$ cat config.mk
export PLATFORM = ihp-sg13g2
export DESIGN_NAME = hsync_handshake_ctrl
export DESIGN_NICKNAME = d
export VERILOG_FILES = /design/src/rtl/hsync_pkg.sv /design/src/rtl/hsync_req_sync.sv /design/src/rtl/hsync_handshake_ctrl.sv
export SDC_FILE = /design/constraint.sdc
export NUM_CORES = 1
export LEC_CHECK = 0
export BUFFER_PORTS_ARGS = -buffer_cell sg13g2_buf_4
export CAP_MARGIN = 20
export CORE_AREA = 20 20 83 86
export CTS_CLUSTER_DIAMETER = 50
export CTS_CLUSTER_SIZE = 7
export DETAILED_ROUTE_END_ITERATION = 10
export DIE_AREA = 0 0 103 106
export HOLD_SLACK_MARGIN = 0.02
export REMOVE_ABC_BUFFERS = 1
export SLEW_MARGIN = 10
export SYNTH_ARGS = -nofsm -noshare
export SYNTH_HDL_FRONTEND = slang
export SYNTH_SLANG_ARGS = --single-unit
$ cat constraint.sdc
create_clock -name CLK -period 0.8 [get_ports CLK]
set_input_delay 0.04 -clock CLK [delete_from_list [all_inputs] [get_ports CLK]]
set_output_delay 0.04 -clock CLK [all_outputs]
set_load 0.03 [all_outputs]
$ cat src/rtl/hsync_pkg.sv
// -----------------------------------------------------------------------------
// hsync_pkg
//   Shared definitions for the REQ/ACK CDC handshake controller.
//   - HSYNC_MIN_STAGES : smallest legal depth of the REQ synchronizer
//   - hsync_state_e    : controller state encoding (2'd3 is unused)
// -----------------------------------------------------------------------------
package hsync_pkg;

    localparam int HSYNC_MIN_STAGES = 2;

    typedef enum logic [1:0] {
        ST_IDLE   = 2'd0,
        ST_VALID  = 2'd1,
        ST_ACKING = 2'd2
    } hsync_state_e;

endpackage : hsync_pkg

$ cat src/rtl/hsync_req_sync.sv
// -----------------------------------------------------------------------------
// hsync_req_sync
//   NUM_STAGES-deep single-bit synchronizer for an asynchronous level.
//   Ports:
//     clk      in   destination clock
//     rst      in   asynchronous, active-high reset (clears the whole chain)
//     async_in in   asynchronous input level
//     sync_out out  input level after NUM_STAGES flops
// -----------------------------------------------------------------------------
module hsync_req_sync
    import hsync_pkg::*;
#(
    parameter int NUM_STAGES = 2
) (
    input  logic clk,
    input  logic rst,
    input  logic async_in,
    output logic sync_out
);

    generate
        if (NUM_STAGES < HSYNC_MIN_STAGES) begin : g_bad_depth
            $error("hsync_req_sync: NUM_STAGES must be >= HSYNC_MIN_STAGES");
        end
    endgenerate

    logic [NUM_STAGES-1:0] chain;

    // NOTE: sequential state uses non-blocking assignments so every flop in the
    // chain samples the value its neighbour held before the edge.
    always_ff @(posedge clk or posedge rst) begin
        if (rst) begin
            chain <= '0;
        end else begin
            chain <= {chain[NUM_STAGES-2:0], async_in};
        end
    end

    assign sync_out = chain[NUM_STAGES-1];

endmodule : hsync_req_sync

$ cat src/rtl/hsync_handshake_ctrl.sv
// -----------------------------------------------------------------------------
// hsync_handshake_ctrl
//   Destination-side controller for a 4-phase REQ/ACK multi-bit CDC transfer.
//   REQ is synchronized, its rising edge captures the quasi-static source bus
//   once, the word is offered on a valid/ready interface and ACK is returned
//   to the source until it withdraws REQ.
//
//   Ports:
//     CLK         in   destination clock (rising edge)
//     RST         in   asynchronous, active-high reset
//     ASYNC_REQ   in   source request, asynchronous to CLK
//     ASYNC_DATA  in   source data, stable from REQ rise until ACK is seen
//     SYNC_READY  in   consumer ready
//     SYNC_DATA   out  captured word (registered)
//     SYNC_VALID  out  captured word valid (registered)
//     ACK         out  acknowledge to source (registered, glitch-free)
//     BUSY        out  high whenever the controller is not IDLE
//   Optional (macro HSYNC_PARITY_EN):
//     ASYNC_PAR   in   even parity of ASYNC_DATA, same stability as the data
//     PAR_ERR     out  parity mismatch of the captured word, valid with
//                      SYNC_VALID (registered)
// -----------------------------------------------------------------------------
module hsync_handshake_ctrl
    import hsync_pkg::*;
#(
    parameter int BUS_WIDTH  = 8,
    parameter int NUM_STAGES = 2
) (
    input  logic                 CLK,
    input  logic                 RST,
    input  logic                 ASYNC_REQ,
    input  logic [BUS_WIDTH-1:0] ASYNC_DATA,
    input  logic                 SYNC_READY,
    output logic [BUS_WIDTH-1:0] SYNC_DATA,
    output logic                 SYNC_VALID,
    output logic                 ACK,
    output logic                 BUSY
`ifdef HSYNC_PARITY_EN
    ,
    input  logic                 ASYNC_PAR,
    output logic                 PAR_ERR
`endif
);

    generate
        if (NUM_STAGES < HSYNC_MIN_STAGES) begin : g_bad_depth
            $error("hsync_handshake_ctrl: NUM_STAGES must be >= HSYNC_MIN_STAGES");
        end
    endgenerate

    hsync_state_e state;
    logic         req_s;
    logic         req_d;
    logic         rise;

    hsync_req_sync #(
        .NUM_STAGES (NUM_STAGES)
    ) u_req_sync (
        .clk      (CLK),
        .rst      (RST),
        .async_in (ASYNC_REQ),
        .sync_out (req_s)
    );

    // One extra flop after the synchronizer for edge detection; a level that
    // stays high never produces a second rise.
    always_ff @(posedge CLK or posedge RST) begin
        if (RST) begin
            req_d <= 1'b0;
        end else begin
            req_d <= req_s;
        end
    end

    assign rise = req_s & ~req_d;

    // ASYNC_DATA is only sampled once req_s has risen, i.e. NUM_STAGES edges
    // after REQ, by which time the source guarantees the bus is settled.
    // NOTE: the capture register is reset along with the control flops because
    // SYNC_DATA must read 0 after reset, not whatever the last word was.
    always_ff @(posedge CLK or posedge RST) begin
        if (RST) begin
            state      <= ST_IDLE;
            SYNC_DATA  <= '0;
            SYNC_VALID <= 1'b0;
            ACK        <= 1'b0;
`ifdef HSYNC_PARITY_EN
            PAR_ERR    <= 1'b0;
`endif
        end else begin
            case (state)
                ST_IDLE: begin
                    if (rise) begin
                        SYNC_DATA  <= ASYNC_DATA;
                        SYNC_VALID <= 1'b1;
`ifdef HSYNC_PARITY_EN
                        PAR_ERR    <= (^ASYNC_DATA) ^ ASYNC_PAR;
`endif
                        state      <= ST_VALID;
                    end
                end
                ST_VALID: begin
                    // VALID was set on the previous edge, so the beat is
                    // always visible for a full cycle before READY is honoured.
                    if (SYNC_READY) begin
                        SYNC_VALID <= 1'b0;
                        ACK        <= 1'b1;
`ifdef HSYNC_PARITY_EN
                        PAR_ERR    <= 1'b0;
`endif
                        state      <= ST_ACKING;
                    end
                end
                ST_ACKING: begin
                    // If the source already dropped REQ during VALID, this
                    // exits on the first edge and ACK is a single-cycle pulse.
                    if (!req_s) begin
                        ACK   <= 1'b0;
                        state <= ST_IDLE;
                    end
                end
                default: begin
                    state      <= ST_IDLE;
                    SYNC_DATA  <= '0;
                    SYNC_VALID <= 1'b0;
                    ACK        <= 1'b0;
`ifdef HSYNC_PARITY_EN
                    PAR_ERR    <= 1'b0;
`endif
                end
            endcase
        end
    end

`ifdef HSYNC_PARITY_EN
    // Parity build: PAR_ERR is produced by the controller register above.
`else
    // Plain build: no parity ports or logic.
`endif

    assign BUSY = (state != ST_IDLE);

endmodule : hsync_handshake_ctrl

======== After elaboration in Yosys (flattened, before gate mapping) ========
Cells that the tools add are included.
cells by class
  shift operators ......................... 0
  reductions and logical operators ........ 7
  multipliers ............................. 0
  div/mod/pow operators ................... 0
  add/subtract/negate cells ............... 0
  equal/unequal tests ..................... 5
  magnitude comparators ................... 0
  bitwise logic cells ..................... 5
  multiplexer cells ....................... 12
operator list
  cell                  number
  $pmux W8 S2           1
  $reduce_and A3 Y1     3
  $mux W8               1
  $mux W2               3
  $ne A2 B2 Y1 const B  3
  $pmux W1 S3           2
  $pmux W2 S3           1
  $mux W1               4
  $not A1 Y1            4
  $eq A2 B1 Y1 const B  1
  $eq A2 B2 Y1 const B  1
  $logic_not A2 Y1      1
  $reduce_and A2 Y1     1
  $reduce_bool A2 Y1    1
  $reduce_or A2 Y1      1
  $and A1 B1 Y1         1
word-level totals
  bits in latches ......................... 0
  memories ................................ 0
  memory bits (writable) .................. 0
  bits in registers ....................... 15
  input port bits ......................... 12
  output and inout bits ................... 11
  word-level logic and storage cells ...... 35
  ROM bits ................................ 0

======== Depth between registers and ports, before layout ========
  word-level depth ........................ 4
  gate-level depth with buffers ........... 5

======== Modules after synthesis ========
Synthesis repeated with hierarchy kept, for this count alone.
second synthesis, totals
  cell total of the unflattened synthesis .. 71
  area total of the unflattened synthesis .. 1253.4 µm²
by module, submodules not included
  module                instances  area each (µm²)  cells each
  hsync_handshake_ctrl  1          1148.2           68
  hsync_req_sync        1          105.2            3

======== Worst setup path before layout ========
Ideal clock, no wire load.
  kind .................................... register -> register
  from .................................... register u_req_sync.chain[1]
  to ...................................... register SYNC_DATA[0]
  clock period less this slack ............ 691 ps
  stages on the path, launching flop included .. 6
  setup time .............................. 128 ps
  setup slack ............................. 109 ps
  arrival ................................. 563 ps
  path through ............................ dfrbpq_1 nor2b_2 buf_8 a21oi_2 nand2_1 o21ai_1
on the way
  cells in the longest elaborated chain, start to end .. 3
RTL lines
  what                         line                         RTL
  start, declared              hsync_req_sync.sv:27         logic [NUM_STAGES-1:0] chain;
  start signal, assigned       hsync_req_sync.sv:35         chain <= {chain[NUM_STAGES-2:0], async_in};
  $and A1 B1 Y1                hsync_handshake_ctrl.sv:75   assign rise = req_s & ~req_d;
  $ne A2 B2 Y1 (no line)       n/a
  $reduce_and A2 Y1 (no line)  n/a
  end signal, assigned         hsync_handshake_ctrl.sv:84   SYNC_DATA <= '0;
  end signal, assigned         hsync_handshake_ctrl.sv:94   SYNC_DATA <= ASYNC_DATA;
  end signal, assigned         hsync_handshake_ctrl.sv:124  SYNC_DATA <= '0;
  end, declared                hsync_handshake_ctrl.sv:34   output logic [BUS_WIDTH-1:0] SYNC_DATA,
Every way passes these cells.
A chain may end at the register's enable or synchronous reset.

======== Worst setup path after layout ========
  from .................................... register state[0]
  to ...................................... output BUSY
on the way
  cells in the longest elaborated chain, start to end .. 1
RTL lines
  what                    line                         RTL
  start, declared         hsync_handshake_ctrl.sv:51   hsync_state_e state;
  start signal, assigned  hsync_handshake_ctrl.sv:83   state <= ST_IDLE;
  start signal, assigned  hsync_handshake_ctrl.sv:99   state <= ST_VALID;
  start signal, assigned  hsync_handshake_ctrl.sv:111  state <= ST_ACKING;
  $reduce_bool A2 Y1      hsync_handshake_ctrl.sv:141  assign BUSY = (state != ST_IDLE);
  end, declared           hsync_handshake_ctrl.sv:37   output logic BUSY
Every way passes these cells.

==> out/results.txt <==
critical path start-end classification -> register to primary output
post-detailed-route count of antenna-violating nets -> 0
highest achievable clock rate -> 1297 MHz
pins over their fanout limit -> 0
htree depth -> 2
DR WL Metal4 -> 24 µm
cell taking the most area after synthesis -> dfrbpq_1
kind of start point of the critical path -> register
routability congestion estimate from global placement -> 0.4994
detailed-route vias per instance -> 5.389
power after layout -> 2.544 mW
time the worst path needs with I/O delays and setup -> 0.7711 ns
post-layout net count -> 121
half-perimeter wire length of the detailed placement result -> 1915 µm
maximum net fanout on the critical path -> 6
area added between synthesis and finish -> 39.56%
least setup slack across all paths after layout -> 0.02886 ns
clock transition at the register clock pins on the worst setup and hold paths after CTS -> 0.05 ns
global-route wire length before repair -> 3844 µm
fraction of layout instances using a drive strength above 1 -> 0.3519
final global-route overflow total -> 0
Netlist cell types -> 15
Fin. Hold Viols -> 0
#FFs+latches synth -> 15
iteration count of the initial detailed-routing pass -> 4
clock tree from TritonCTS -> built
RSZ-0062 raised after global routing -> yes
count of maximum capacitance violations -> 0
Wirelength per Cell -> 22.67 µm
worst clock skew -> 0.007024 ns
number of buffers added on ports -> 22
die area -> 10920 µm²
most area-consuming cells after synthesis -> dfrbpq_1 (60%), o21ai_1 (7.4%), nand2_1 (7.1%)
Slew Limit Fails -> 0
CP required -> 0.76 ns
total vias in the final route -> 582
cell chosen for the clock root -> buf_2
Post-Synthesis Mean Instance Area -> 17.88 µm²
number of filler instances in the final layout -> 242
clock latency on the worst-skew pair -> 0.19 ns
std cell rows -> 16
number of DRC markers after the initial detailed-route iteration -> 37
sequential-to-total area share from yosys stat -> 0.5957
crit path DAT -> 0.73 ns
most frequent standard cell in the layout excluding fill and tap cells -> buf_4
routed length on Metal3 -> 1165 µm
cell area power density -> 1477 nW/µm²
final core utilization -> 0.4563
worst setup slack before clock tree synthesis -> 0.01862 ns
DRT Metal2 WL -> 1258 µm
global router's overall resource usage -> 0.03458
placed cell count -> 99
worst vdd rail ir drop -> 0.005865 V
placeable core region -> 3774 µm²
commonest non-fill, non-tap cells in the layout -> buf_4 (22), dfrbpq_1 (14), nand2_1 (11)
chip height -> 106 µm
cell count after synthesis -> 69
Slew HR -> 0.9304
Sinks on Clock Net -> 15
cts bufs inserted -> 5
x dimension of the die -> 103 µm
worst hold path type -> input port to register
critical path endpoint category -> primary output
DRC errors left -> 0
top cell type's share of synthesized area -> 0.5957
share of the clock period used by the worst path -> 0.9639
number of buffers on the longest clock path -> 2
combined area of all synthesized cells -> 1234 µm²
vias in the first global route -> 605
Initial Util -> 0.3269
Final setup violation count -> 0
top-level port count -> 23
Leakage Power -> 137.6 nW
transition time of the tightest slew-check pin -> 0.1745 ns
final routed wirelength across all metal layers -> 2448 µm
antenna violations before repair -> 0
number of tapcells -> 0
count of yosys warnings during synthesis -> 1
count of antenna diodes in the layout -> 0
status -> complete, no violations
Layout Cells excl Fill -> 108
largest net degree at the start of global routing -> 9
-- critical path: stages, from the launching register on --
cell and delay [ns]:
dfrbpq_2 0.20, buf_8 0.08, buf_8 0.07, or2_1 0.10
buf_4 0.09
-- where the power goes --
group / internal (mW) / total (mW) / switching, mW
clock network: 0.127 / 0.299 / 0.172
registers: 1.32 / 1.43 / 0.114
logic: 0.381 / 0.811 / 0.429
-- layer usage --
metal | share of wire | up-vias | GRT usage
Metal1 | - | 327 | -
Metal2 | 0.51 | 251 | 0.08092
Metal3 | 0.48 | 4 | 0.06024
Metal4 | 0.0098 | 0 | 0
Metal5 | 0 | - | 0
-- sequential cells by signal (all words and copies together) (netlist names) --
signal / flops
ACK: 1
SYNC_DATA: 8
u_req_sync.chain: 2
state: 2
req_d: 1
SYNC_VALID: 1
-- cells in the mapped netlist --
cell type	n
nor2b_1	9
buf_2	1
dfrbpq_1	15
nor2b_2	1
a22oi_1	8
a21oi_1	3
a21oi_2	1
or2_1	1
nand2_1	12
o21ai_1	10
a21o_1	1
nand2b_1	2
inv_1	2
buf_8	1
buf_1	2
-- cell families (layout without fill, tap and decap cells) --
kind of cell / Yosys count / count (layout) / share of synthesized area
buffers and inverters: 6 / 45 / 0.04707
and+or+nand+nor: 25 / 25 / 0.1692
DFF: 15 / 15 / 0.5957
AOI/OAI and AO/OA: 23 / 23 / 0.1880
-- stage by stage --
stage	hold slack (ns)	TNS, ns	cell area [µm²]
global route	0.03653	-0.03348	1722
CTS	0.03179	0	1686
detailed placement	0.1328	0	1597
floorplan	0.07223	0	1187
finish	0.03621	0	1722
global placement	0.1326	0	1597
-- timing repair --
action                                 4_1_cts  5_1_grt
setup endpoints to repair                    2        8
setup buffers                                0        2
pin swaps                                    0        2
hold buffers                                 1        0
endpoints found under the hold margin        1        0
gates resized for setup                      5        3
-- final timing paths --
kind                                startpoint             endpoint  slack (ns)  depth (start not counted)
setup / recovery                      state[0]                 BUSY        0.03                          4
hold / removal                      SYNC_READY             state[1]        0.04                          3
setup reg to reg           u_req_sync.chain[1]           SYNC_VALID        0.04                          5
hold reg to reg            u_req_sync.chain[0]  u_req_sync.chain[1]        0.20                          0
max in group asynchronous                  RST                  ACK        0.43                          4
min in group asynchronous                  RST         SYNC_DATA[1]        0.21                          3
-- final cells by class --
| cell class | instances | area (µm²) | area share |
|---|---|---|---|
| timing repair buffer | 37 | 479.0 | 0.2782 |
| sequential | 15 | 736.6 | 0.4278 |
| clock buffer | 5 | 45.36 | 0.02634 |
| inverter | 2 | 10.89 | 0.006322 |
| multi-input combinational | 48 | 444.5 | 0.2582 |
| clock inverter | 1 | 5.443 | 0.003161 |
(Power assumes the default switching activity.)
